### src/rtl/hough_frame_sequencer.sv
// hough_frame_sequencer
//   Per-frame controller for the Hough core. On an accepted vsync it pulses
//   hough_frame_start and waits out the accumulator clear. It then forwards
//   edge pixels to the core with one cycle of latency until the last pixel of
//   the frame is seen. Next it waits out the peak scan. Detected lines go into
//   a small show-ahead FIFO for downstream readout.
// Ports
//   clk, rst                 clock, synchronous active-high reset
//   enable, vsync            frame acceptance (enable sampled only when idle)
//   pix_valid/edge/x/y       edge-pixel stream from the Sobel stage
//   hough_frame_start        one-cycle start to the core
//   hough_pixel_valid/in/x/y gated, registered pixel stream to the core
//   line_valid/rho/theta/votes  peak results from the core
//   res_valid/ready/rho/theta/votes  FIFO head, popped on valid & ready
//   res_overflow             sticky per frame: a line was lost to a full FIFO
//   busy, frame_done         status; frame_done pulses in the last scan cycle
//   frames_dropped           saturating count of vsyncs ignored while busy
module hough_frame_sequencer #(
  parameter int IMG_WIDTH    = 640,
  parameter int IMG_HEIGHT   = 480,
  parameter int CLEAR_CYCLES = 30000,
  parameter int SCAN_CYCLES  = 30000,
  parameter int MAX_LINES    = 8
) (
  input  logic        clk,
  input  logic        rst,
  input  logic        enable,
  input  logic        vsync,
  input  logic        pix_valid,
  input  logic        pix_edge,
  input  logic [9:0]  pix_x,
  input  logic [9:0]  pix_y,
  output logic        hough_frame_start,
  output logic        hough_pixel_valid,
  output logic        hough_pixel_in,
  output logic [9:0]  hough_pixel_x,
  output logic [9:0]  hough_pixel_y,
  input  logic        line_valid,
  input  logic [15:0] line_rho,
  input  logic [7:0]  line_theta,
  input  logic [11:0] line_votes,
  output logic        res_valid,
  input  logic        res_ready,
  output logic [15:0] res_rho,
  output logic [7:0]  res_theta,
  output logic [11:0] res_votes,
  output logic        res_overflow,
  output logic        busy,
  output logic        frame_done,
  output logic [7:0]  frames_dropped
);

  localparam int CNT_MAX = (CLEAR_CYCLES > SCAN_CYCLES) ? CLEAR_CYCLES : SCAN_CYCLES;
  localparam int CW      = $clog2(CNT_MAX + 1);
  localparam int AW      = $clog2(MAX_LINES);
  localparam int STAGES  = 1;  // pixel forwarding latency

  localparam logic [CW-1:0] CLR_LOAD = CW'(CLEAR_CYCLES - 1);
  localparam logic [CW-1:0] SCN_LOAD = CW'(SCAN_CYCLES - 1);

  typedef enum logic [1:0] {IDLE, CLEAR, VOTE, SCAN} state_t;

  typedef struct packed {
    logic [15:0] rho;
    logic [7:0]  theta;
    logic [11:0] votes;
  } line_t;

  state_t            state;
  logic [CW-1:0]     cnt;
  logic [STAGES-1:0] vld_pipe;

  logic start_frame, accept, last_pix;

  assign start_frame = (state == IDLE) && vsync && enable;
  assign accept      = (state == VOTE) && pix_valid;
  assign last_pix    = (pix_x == 10'(IMG_WIDTH - 1)) && (pix_y == 10'(IMG_HEIGHT - 1));

  assign busy              = (state != IDLE);
  assign hough_pixel_valid = vld_pipe[STAGES-1];

  // Frame FSM, pixel forwarding and status
  always_ff @(posedge clk) begin
    if (rst) begin
      state             <= IDLE;
      cnt               <= '0;
      hough_frame_start <= 1'b0;
      frame_done        <= 1'b0;
      frames_dropped    <= '0;
      vld_pipe          <= '0;
      hough_pixel_in    <= 1'b0;
      hough_pixel_x     <= '0;
      hough_pixel_y     <= '0;
    end else begin
      hough_frame_start <= start_frame;
      frame_done        <= 1'b0;

      if (vsync && (state != IDLE) && (frames_dropped != 8'hFF))
        frames_dropped <= frames_dropped + 8'd1;

      vld_pipe[0] <= accept;
      for (int i = 1; i < STAGES; i++) vld_pipe[i] <= vld_pipe[i-1];

      // Hold the pixel bus steady between accepted pixels
      if (accept) begin
        hough_pixel_in <= pix_edge;
        hough_pixel_x  <= pix_x;
        hough_pixel_y  <= pix_y;
      end

      case (state)
        IDLE: begin
          if (start_frame) begin
            state <= CLEAR;
            cnt   <= CLR_LOAD;
          end
        end
        CLEAR: begin
          if (cnt == '0) state <= VOTE;
          else           cnt   <= cnt - CW'(1);
        end
        VOTE: begin
          if (accept && last_pix) begin
            state      <= SCAN;
            cnt        <= SCN_LOAD;
            frame_done <= (SCAN_CYCLES == 1);
          end
        end
        SCAN: begin
          // frame_done is registered, so raise it one cycle ahead of cnt==0
          if (cnt == '0) begin
            state <= IDLE;
          end else begin
            cnt        <= cnt - CW'(1);
            frame_done <= (cnt == CW'(1));
          end
        end
        default: state <= IDLE;
      endcase
    end
  end

  // Result FIFO (show-ahead)
  line_t         mem [MAX_LINES];
  logic [AW-1:0] wr_ptr, rd_ptr;
  logic [AW:0]   count;
  logic          full, pop, push;
  line_t         head, din;

  assign full = (count == (AW+1)'(MAX_LINES));
  assign res_valid = (count != '0);
  assign pop  = res_valid && res_ready;
  // A pop in the same cycle frees the slot, so a full FIFO can still accept
  assign push = line_valid && (!full || pop);
  assign din  = '{rho: line_rho, theta: line_theta, votes: line_votes};
  assign head = mem[rd_ptr];

  assign res_rho   = res_valid ? head.rho   : '0;
  assign res_theta = res_valid ? head.theta : '0;
  assign res_votes = res_valid ? head.votes : '0;

  always_ff @(posedge clk) begin
    if (rst || start_frame) begin
      wr_ptr       <= '0;
      rd_ptr       <= '0;
      count        <= '0;
      res_overflow <= 1'b0;
    end else begin
      if (push) wr_ptr <= wr_ptr + AW'(1);
      if (pop)  rd_ptr <= rd_ptr + AW'(1);
      case ({push, pop})
        2'b10:   count <= count + (AW+1)'(1);
        2'b01:   count <= count - (AW+1)'(1);
        default: count <= count;
      endcase
      if (line_valid && full && !pop) res_overflow <= 1'b1;
    end
  end

  always_ff @(posedge clk) begin
    if (push && !rst && !start_frame) mem[wr_ptr] <= din;
  end

endmodule

### config.mk
export PLATFORM = ihp-sg13g2
export DESIGN_NAME = hough_frame_sequencer
export DESIGN_NICKNAME = d
export VERILOG_FILES = /design/src/rtl/hough_frame_sequencer.sv
export SDC_FILE = /design/constraint.sdc
export NUM_CORES = 1
export LEC_CHECK = 0
export BUFFER_PORTS_ARGS = -buffer_cell sg13g2_buf_2
export CAP_MARGIN = 10
export CORE_AREA = 25 25 304 307
export CTS_BUF_LIST = sg13g2_buf_8
export CTS_CLUSTER_SIZE = 7
export DETAILED_ROUTE_END_ITERATION = 8
export DIE_AREA = 0 0 329 332
export GPL_ROUTABILITY_DRIVEN = 0
export SLEW_MARGIN = 20
export SYNTH_ARGS = -nofsm -noshare
export SYNTH_HDL_FRONTEND = slang
export SYNTH_SLANG_ARGS = --single-unit
### constraint.sdc
create_clock -name clk -period 1.4 [get_ports clk]
set_input_delay 0.28 -clock clk [delete_from_list [all_inputs] [get_ports clk]]
set_output_delay 0.28 -clock clk [all_outputs]
set_load 0.05 [all_outputs]
==> metrics.md, run 1 <==
| Metric | Value |
|---|---|
| Vias in the first global route | `roughly 12k` |
| Initial drt markers | `between 300 and 400` |
| CTS Buf Count | `60` |
| Die height | `about 330 um` |
| Final Max Slew Viols | `0` |
| Initial antenna violation count | `0` |
| Initial DRT Pass Iterations | `4` |
| Total GRT Usage | `6.61%` |
| Cells after synthesis | `1256` |
| Worst clock skew | `12.4 ps` |
| Drt drc | `0` |
| Via/cell ratio | `5.56` |
| Synth warnings | `1` |
| Max-fanout violation count | `0` |
| Mapped Area | `30800 um2` |
| Setup_tns | `-3940 ps` |
| Pin count of the biggest net entering global routing | `9` |
| DIE AREA | `109000 um2` |
| Die X | `329 um` |
| CP top delay family | `buffers and inverters` |
| WS Path Type | `flip-flop to output pin` |
| Final WS setup | `-159 ps` |
| Max frequency | `641 MHz` |
| Power density over the cells | `638 nW/um2` |
| Lkg Pwr | `2.74 uW` |
| Slowest CP cell | `mux4_1` |
| Most common cell after layout, fill and taps aside | `tiehi` |
| RSZ-0062 raised after global routing | `yes` |
| # IOs | `135` |
| CP Max Fanout | `7` |
| Hold Vio Cnt, Final | `0` |
| CTS clk-pin slew, worst paths | `~30 ps` |
| CTS root buffer | `buf_8` |
| CP bufs+invs | `4` |
| Hpwl dp | `between 40000 and 50000 um` |
| Worst path max stage delay | `250 ps` |
| Most used cell, CP | `buf_16` |
| Failing checks | `negative setup slack` |
| Worst IR Drop VDD | `around 9.7 mV` |
| Final net count | `1947` |
| Fraction of layout cells with a size suffix above 1 | `21.2%` |
| PortBufs | `134` |
| CTS tree | `built` |
| Clk sinks | `351` |
| # setup viols final | `36` |
| CTS Hold Buffers Added | `0` |
| Avg Inst Size Synth | `24.5 um2` |
| FF+latch count, synth | `around 350` |
| Vias | `around 11k` |
| Routed len/inst | `around 30 um` |
| Critical path, cell by cell | `buf_16, buf_16, buf_1, mux4_1, nand2_2, a21oi_2, buf_8` |
| Final ANT Viol Nets | `0` |
| Post-synthesis sequential area ratio | `a little under three fifths` |
| GRT overflow | `0` |
| Final core occ | `49.6%` |
| Final WL | `55400 um` |
| FP Rows | `74` |
| Clock latency on the worst-skew pair | `320 ps` |
| Actual slew at the worst max-slew pin | `305 ps` |
| Tapcells | `0` |
| H-tree depth | `3` |
| Commonest non-fill, non-tap cells in the layout | `351 x tiehi, 346 x dfrbpq_1, 290 x mux2_1` |
| HP Class | `input pin to flip-flop` |
| Area growth syn-to-layout | `25.6%` |
| N_diodes | `0` |
| WP data required | `1120 ps` |
| Max-capacitance violation count | `0` |
| Rel. slew slack | `87.8%` |
| Core outline area | `77900 um2` |
| Initial core utilization | `39.5%` |
| Fin crit period | `~1600 ps` |
| Outcome | `complete, but fails checks` |
| CTS max path bufs | `3` |
| Final worst path period share | `111%` |
| Cell variety after synth | `37` |
| Worst setup EP type | `output pin` |
| First-pass GRT wire length | `84800 um` |
| Arrival @ worst endpoint | `1280 ps` |
| Critical path startpoint category | `flip-flop` |
## worst paths after layout
check / cells after the start / slack, ps / startpoint / endpoint
worst min register to register: 2 / 300 / hough_pixel_y[4]$_SDFFE_PP0P_ / hough_pixel_y[4]$_SDFFE_PP0P_
worst max-delay path: 7 / -160 / flip-flop / res_votes[2]
worst max register to register: 10 / 70 / state[0]$_SDFFE_PP0P_ / mem[7][11]$_DFFE_PP_
worst min-delay path: 3 / 140 / pix_edge / hough_pixel_in$_SDFFE_PP0P_
## timing repair
item / in CTS / in global routing
pin swaps: 26 / 22
resized for setup: 112 / 50
endpoints found under the setup margin: 70 / 296
endpoints found under the hold margin: 0 / 0
setup buffers: 6 / 26
## power breakdown
group	switching, uW	internal, uW
combinational	1390	1700
sequential	422	15100
clock	2610	3420
total	4420	20200
## worst register-to-register path, stage delays in order, from the launching register on
cell and delay, ps:
dfrbpq_1 180, nor2_2 50, inv_4 30, o21ai_1 60, buf_2 110, buf_2 90, nor3_2 120, nand3_1 180
buf_8 160, buf_8 100, mux2_1 130
## final cells by class
class,instances,area (um2)
inverters,20,118
clock buffers,65,1530
repair buffers,350,5320
fillers,4213,39200
multi-input cells,749,11900
flip-flops and latches,351,17200
tie cells,351,2550
clock inverters,2,16.3
## per-layer routing
metal	vias to the layer above	wire length (um)	global-route usage, %
Metal5	-	0	0
Metal1	5731	-	-
Metal4	0	396	0
Metal2	4688	29500	15.5
Metal3	85	25500	11.3
## synthesized netlist by cell type
cell type | instances | area [um2]
a21o_1 | 7 | 88.9
a21oi_1 | 76 | 689
a21oi_2 | 1 | 14.5
a221oi_1 | 6 | 87.1
a22oi_1 | 3 | 32.5
and2_1 | 5 | 45.4
and3_1 | 2 | 25.4
and4_1 | 4 | 58.1
buf_1 | 79 | 573
buf_16 | 12 | 544
buf_2 | 16 | 145
buf_4 | 10 | 145
buf_8 | 18 | 425
dfrbpq_1 | 351 | 17200
inv_1 | 18 | 98.0
inv_2 | 1 | 7.26
inv_4 | 1 | 10.9
mux2_1 | 290 | 5260
mux4_1 | 72 | 2740
nand2_1 | 102 | 740
nand2b_1 | 41 | 372
nand3_1 | 23 | 209
nand3b_1 | 2 | 25.4
nand4_1 | 11 | 120
nor2_1 | 28 | 203
nor2_2 | 1 | 10.9
nor2b_1 | 4 | 36.3
nor3_1 | 13 | 118
nor3_2 | 7 | 114
nor4_1 | 7 | 76.2
nor4_2 | 3 | 65.3
o21ai_1 | 22 | 200
or2_1 | 1 | 9.07
or4_1 | 4 | 58.1
tiehi | 1 | 7.26
xnor2_1 | 5 | 72.6
xor2_1 | 9 | 131
## through the flow
stage	cells	hold slack (ps)	total power [uW]	worst slack (ps)	cell area, um2
after global placement	1789	286	18400	-136	35500
after floorplan	1606	283	17600	-35.6	33500
after CTS	1862	100	24700	-204	38000
after global routing	1888	87.8	25500	-269	38600
after detailed placement	1789	291	18400	-167	35500
final	1888	139	24700	-159	38600
## registers in the layout, summed over array words and instances, names as in the netlist, named ones only
name / count
rd_ptr: 3
frames_dropped: 8
hough_pixel_y: 10
state: 2
hough_pixel_x: 10
count: 4
res_overflow: 1
cnt: 15
hough_pixel_valid: 1
hough_pixel_in: 1
mem: 288
frame_done: 1
wr_ptr: 3
hough_frame_start: 1
## cells by family after synthesis
family	Yosys count	share of synthesized area, %
muxes	362	26.0
DFF	351	55.9
and+or+nand+nor	258	7.43
buffers and inverters	155	6.34
AOI/OAI and AO/OA	115	3.62
xor gates and xnor gates	14	0.661
other	1	0.0236
Power figures use the tool's default switching activity.
==> run 2: changes to the inputs <==
RECOVER_POWER = 100   (was unset)
==> metrics.md, run 2 (same netlist as run 1, synthesis figures left out) <==
| Metric | Value |
|---|---|
| Outcome | `complete, but fails checks` |
| Failing checks | `negative setup slack` |
| DIE AREA | `109000 um2 (unchanged)` |
| Final WS setup | `-159 ps (+0.403 ps)` |
| CTS root buffer | `buf_8` |
| Final ANT Viol Nets | `0 (unchanged)` |
| Cell internal pwr | `20200 uW (about the same)` |
| Arrival @ worst endpoint | `1280 ps (about the same)` |
| Metal2 usage | `15.5% (unchanged)` |
| Flop pwr share | `63.0% (about the same)` |
| Hpwl dp | `41800 um (unchanged)` |
| Cell Area, Placed | `35500 um2 (unchanged)` |
| N_diodes | `0 (unchanged)` |
| CTS Buf Count | `60 (unchanged)` |
| Hold path startpoint | `pix_x[9]` |
| H-tree depth | `3 (unchanged)` |
| CTS max path bufs | `3 (unchanged)` |
| Fraction of layout cells with a size suffix above 1 | `18.8% (-2.4 points)` |
| CTS tree | `built` |
| Actual slew at the worst max-slew pin | `423 ps (+118 ps)` |
| Sw frac | `17.9% (about the same)` |
| HP Class | `input pin to flip-flop` |
| RSZ-0062 raised after global routing | `yes` |
| Die height | `332 um (unchanged)` |
| Drt drc | `0 (unchanged)` |
| Final net count | `1947 (unchanged)` |
| Rel. slew slack | `83.1% (-4.7 points)` |
| Clock group share of total power | `24.5% (about the same)` |
| Max frequency | `641 MHz (about the same)` |
| Initial core utilization | `39.5% (unchanged)` |
| Initial drt markers | `377 (+5.9%)` |
| Initial antenna violation count | `0 (unchanged)` |
| Worst setup EP type | `output pin` |
| GR peak layer | `Metal2` |
| Via/cell ratio | `5.56 (about the same)` |
| Clk sinks | `351 (unchanged)` |
| Worst clock skew | `13.2 ps (+0.745 ps)` |
| # setup viols final | `96 (+170%)` |
| Final Max Slew Viols | `0 (unchanged)` |
| First-pass GRT wire length | `84800 um (unchanged)` |
| Hold Vio Cnt, Final | `0 (unchanged)` |
| WP data required | `1120 ps (about the same)` |
| Total power | `24600 uW (about the same)` |
| Die X | `329 um (unchanged)` |
| Layout fillers | `4238 (+0.59%)` |
| Final worst path period share | `111% (about the same)` |
| Total GRT Usage | `6.61% (unchanged)` |
| CTS clk-pin slew, worst paths | `30 ps (about the same)` |
| Commonest non-fill, non-tap cells in the layout | `351 x tiehi, 347 x dfrbpq_1, 290 x mux2_1` |
| Largest registers | `mem: 288 flops, cnt: 15 flops` |
| Clock latency on the worst-skew pair | `320 ps (about the same)` |
| Global Route Metal4 Usage | `0% (unchanged)` |
| Cells after DPL | `1789 (unchanged)` |
| GRT overflow | `0 (unchanged)` |
| Lkg Pwr | `2.74 uW (about the same)` |
| Metal3 global-route usage | `11.3% (unchanged)` |
| P_sw | `4420 uW (about the same)` |
| Reg2Reg Launch Point | `count[2]$_SDFFE_PP0P_` |
| FP Rows | `74 (unchanged)` |
| Critical path startpoint category | `flip-flop` |
| Wl on Metal2 | `29400 um (-0.30%)` |
| Area growth syn-to-layout | `25.2%` |
| Pin count of the biggest net entering global routing | `9 (unchanged)` |
| Worst IR Drop VDD | `9.65 mV (about the same)` |
| Max-fanout violation count | `0 (unchanged)` |
| # IOs | `135 (unchanged)` |
| Number of flip-flops under the largest register name | `288 (unchanged)` |
| Vias | `10.5k (-0.048%)` |
| PortBufs | `134 (unchanged)` |
| Max-capacitance violation count | `0 (unchanged)` |
| Final Cell Area | `38500 um2 (-0.34%)` |
| Combinational share of power | `12.5% (about the same)` |
| Core outline area | `77900 um2 (unchanged)` |
| Setup_tns | `-5030 ps (-1080 ps)` |
| Fin crit period | `1560 ps (-0.403 ps)` |
| Tapcells | `0 (unchanged)` |
| WL Metal3 | `25500 um (about the same)` |
| CP Max Fanout | `7 (unchanged)` |
| WS Path Type | `flip-flop to output pin` |
| Final WL | `55300 um (about the same)` |
| Vias in the first global route | `11.7k (unchanged)` |
| Initial DRT Pass Iterations | `4 (unchanged)` |
| Most common cell after layout, fill and taps aside | `tiehi` |
| Layout Cells excl Fill | `1888 (unchanged)` |
| DR WL Metal4 | `422 um (+6.6%)` |
| Routed len/inst | `29.3 um (about the same)` |
| Power density over the cells | `640 nW/um2 (+0.29%)` |
| Top reg by flops | `mem` |
-- run 2: changes by cell type in the layout (fill, tap and decap cells not counted), moves of 2 or more --
cell    previous run  this run
buf_2            122        86
buf_1             93       132
buf_4             16        14
nor3_2             8         6
nor3_1            12        14
-- run 2: what timing repair did --
action / in CTS / in global routing
endpoints found under the setup margin: 70 / 296
setup buffers: 6 / 26
pin swaps: 26 / 22
gates cloned: 0 / 0
resized for setup: 112 / 50
hold buffers: 0 / 0
-- run 2: area by class of cell --
| cell class | instances | area, um2 | share of cell area [%] |
|---|---|---|---|
| timing repair buffer | 350 | 5230 | 13.6 |
| multi-input combinational | 749 | 11900 | 30.8 |
| clock buffer | 65 | 1530 | 3.98 |
| clock inverter | 2 | 16.3 | 0.0424 |
| sequential | 351 | 17200 | 44.7 |
| inverter | 20 | 118 | 0.306 |
| tie | 351 | 2550 | 6.62 |
-- run 2: final timing paths --
check | endpoint | slack (ps) | cells after the start
setup / recovery | res_votes[2] | -160 | 7
hold / removal | hough_pixel_x[9]$_SDFFE_PP0P_ | 140 | 3
setup reg to reg | mem[1][25]$_DFFE_PP_ | -40 | 9
hold reg to reg | hough_pixel_y[4]$_SDFFE_PP0P_ | 300 | 2
-- run 2: power groups by stage --
stage / registers, uW / clock network [uW] / logic, uW
2_1_floorplan: 15500 / 0 / 2140
3_3_place_gp: 15600 / 0 / 2720
3_5_place_dp: 15700 / 0 / 2760
4_1_cts: 15500 / 6120 / 3040
5_1_grt: 15600 / 6510 / 3330
6_report: 15500 / 6030 / 3080
-- run 2: worst max-delay path, stage by stage (launching register included) --
cell and delay (ps):
dfrbpq_2 220, buf_16 100, buf_16 80, buf_1 90, mux4_1 250, nand2_2 40, a21oi_2 70, buf_8 100
-- run 2: stage by stage --
stage	worst slack [ps]	util (%)	hold WS [ps]
finish	-159	49.4	139
global route	-269	49.4	87.8
CTS	-204	48.7	100
detailed placement	-167	45.6	291
global placement	-136	45.6	286
floorplan	-35.6	-	283
-- run 2: layer usage --
metal | part of all wire [%] | up-vias
Metal5 | 0 | -
Metal4 | 0.76 | 0
Metal2 | 53 | 4687
Metal1 | - | 5731
Metal3 | 46 | 81
==> run 3: changes to the inputs <==
CORE_AREA = 24 24 303 306   (was 25 25 304 307)
DIE_AREA = 0 0 327 330   (was 0 0 329 332)
GPL_ROUTABILITY_DRIVEN = 1   (was 0)
REMOVE_ABC_BUFFERS = 1   (was unset)
==> metrics.md, run 3 (same netlist as run 1, synthesis figures left out) <==
| Metric | Value |
|---|---|
| Outcome | `complete, but fails checks` |
| Failing checks | `negative setup slack` |
| Drt drc | `0 (unchanged)` |
| Min-Delay Endpoint | `hough_pixel_x[5]$_SDFFE_PP0P_` |
| Cell Area, Placed | `35100 um2 (-1.1%)` |
| Rel. slew slack | `88.5% (+5.3 points)` |
| CTS root buffer | `buf_8` |
| Final Cell Area | `38200 um2 (-0.86%)` |
| Area growth syn-to-layout | `24.1%` |
| CTS max path bufs | `3 (unchanged)` |
| GRT overflow | `0 (unchanged)` |
| FP Rows | `73 (-1.4%)` |
| Pin count of the biggest net entering global routing | `9 (unchanged)` |
| First-pass GRT wire length | `83700 um (-1.2%)` |
| Fraction of layout cells with a size suffix above 1 | `19.0% (+0.16 points)` |
| Final core occ | `49.6% (+0.16 points)` |
| Arrival @ worst endpoint | `1280 ps (about the same)` |
| Worst setup EP type | `output pin` |
| Commonest non-fill, non-tap cells in the layout | `351 x tiehi, 347 x dfrbpq_1, 290 x mux2_1` |
| Hold Vio Cnt, Final | `0 (unchanged)` |
| Die height | `330 um (-0.60%)` |
| Hold path startpoint | `pix_x[5]` |
| Power density over the cells | `645 nW/um2 (+0.72%)` |
| Initial antenna violation count | `0 (unchanged)` |
| Slowest CP cell | `mux4_1` |
| Number of flip-flops under the largest register name | `288 (unchanged)` |
| FF-to-FF End | `mem[6][21]$_DFFE_PP_` |
| Critical path startpoint category | `flip-flop` |
| Core outline area | `77000 um2 (-1.2%)` |
| H-tree depth | `3 (unchanged)` |
| Final Max Slew Viols | `0 (unchanged)` |
| Most used cell, CP | `buf_16` |
| Initial core utilization | `40.0% (+0.47 points)` |
| PortBufs | `134 (unchanged)` |
| HP Class | `input pin to flip-flop` |
| Max frequency | `639 MHz (-0.33%)` |
| Initial drt markers | `327 (-13%)` |
| Top reg by flops | `mem` |
| Largest registers | `mem: 288 flops, cnt: 15 flops` |
| WP data required | `1120 ps (about the same)` |
| DIE AREA | `108000 um2 (-1.2%)` |
| Worst clock skew | `13.0 ps (-0.214 ps)` |
| Fin crit period | `1560 ps (+5.15 ps)` |
| Tapcells | `0 (unchanged)` |
| Vias | `10.5k (+0.30%)` |
| Worst path max stage delay | `230 ps (-20 ps)` |
| Worst r2r path cells | `10 (+1)` |
| Total GRT Usage | `6.61% (about the same)` |
| # IOs | `135 (unchanged)` |
| Most common cell after layout, fill and taps aside | `tiehi` |
| CP Max Fanout | `7 (unchanged)` |
| Vias in the first global route | `11.7k (+0.15%)` |
| Hpwl dp | `40900 um (-2.2%)` |
| Actual slew at the worst max-slew pin | `289 ps (-134 ps)` |
| N_diodes | `0 (unchanged)` |
| Final WL | `54600 um (-1.4%)` |
| RePlAce Congestion | `~0.55` |
| CTS Buf Count | `60 (unchanged)` |
| Routed len/inst | `29.3 um (about the same)` |
| Lkg Pwr | `2.71 uW (-1.3%)` |
| WS Path Type | `flip-flop to output pin` |
| Initial DRT Pass Iterations | `4 (unchanged)` |
| Die X | `327 um (-0.61%)` |
| RSZ-0062 raised after global routing | `yes` |
| Final net count | `1920 (-1.4%)` |
| WHS | `144 ps (+5.56 ps)` |
| Clock latency on the worst-skew pair | `310 ps (about the same)` |
| Critical path, cell by cell | `buf_16, buf_16, buf_16, mux4_1, nand2_2, a21oi_2, buf_8` |
| Via/cell ratio | `5.66 (+1.7%)` |
| Final worst path period share | `112% (+0.37 points)` |
| Final ANT Viol Nets | `0 (unchanged)` |
| CTS clk-pin slew, worst paths | `30 ps (about the same)` |
| Clk sinks | `351 (unchanged)` |
| Reg2Reg Launch Point | `state[0]$_SDFFE_PP0P_` |
| Layout fillers | `4154 (-2.0%)` |
| Final WS setup | `-164 ps (-5.15 ps)` |
| Total power | `24600 uW (-0.15%)` |
| CTS tree | `built` |
| Worst IR Drop VDD | `20.3 mV (+110%)` |
| CTS Hold Buffers Added | `0 (unchanged)` |
| Max-capacitance violation count | `0 (unchanged)` |
| Setup_tns | `-6240 ps (-1210 ps)` |
| Hold path depth | `3 (unchanged)` |
| R2r setup slk | `-60 ps (-20 ps)` |
| # setup viols final | `146 (+52%)` |
| Max-fanout violation count | `0 (unchanged)` |
-- run 3: routing by layer --
layer	vias up	wire length (um)	share of wire (%)	GRT usage [%]
Metal1	5693	-	-	-
Metal2	4754	27900	51	15.2
Metal3	84	26100	48	11.5
Metal4	0	557	1.0	0.0437
Metal5	-	0	0	0
-- run 3: worst max-delay path by stage --
stage,to,slack [ps],depth (start not counted)
after floorplan,res_rho[0],-1960,3
after global placement,cnt[5]$_SDFFE_PP0P_,-100,8
after detailed placement,cnt[10]$_SDFFE_PP0P_,-110,8
after CTS,res_rho[5],-210,7
after global routing,res_votes[4],-290,7
final,res_votes[4],-160,7
-- run 3: metrics by stage --
step	setup WS, ps	cells
after detailed placement	-108	1774
after floorplan	-1960	1471
after global routing	-294	1862
final	-164	1862
after global placement	-102	1774
after CTS	-209	1850
-- run 3: cell type report --
type	instances	area [um2]	share of cell area, %
clock buffers	65	1530	4.02
inverters	20	116	0.304
repair buffers	323	4840	12.7
flip-flops and latches	351	17200	45.1
clock inverters	3	21.8	0.0570
multi-input cells	749	11900	31.2
tie cells	351	2550	6.67
-- run 3: where the power goes --
group,switching [uW],total [uW],internal [uW]
clock,2600,6020,3420
combinational,1400,3050,1650
sequential,414,15500,15100
total,4420,24600,20200
-- run 3: worst max-delay path: cells and delay by family (launching register included) --
kind,cells,cell delay [ps]
and+or+nand+nor,1,60
muxes,1,230
AOI/OAI and AO/OA,1,90
buffers and inverters,4,370
DFF,1,210
-- run 3: timing repair --
item | 4_1_cts | 5_1_grt
resized for setup | 167 | 29
setup buffers | 8 | 12
setup endpoints to repair | 45 | 240
pin swaps | 37 | 17
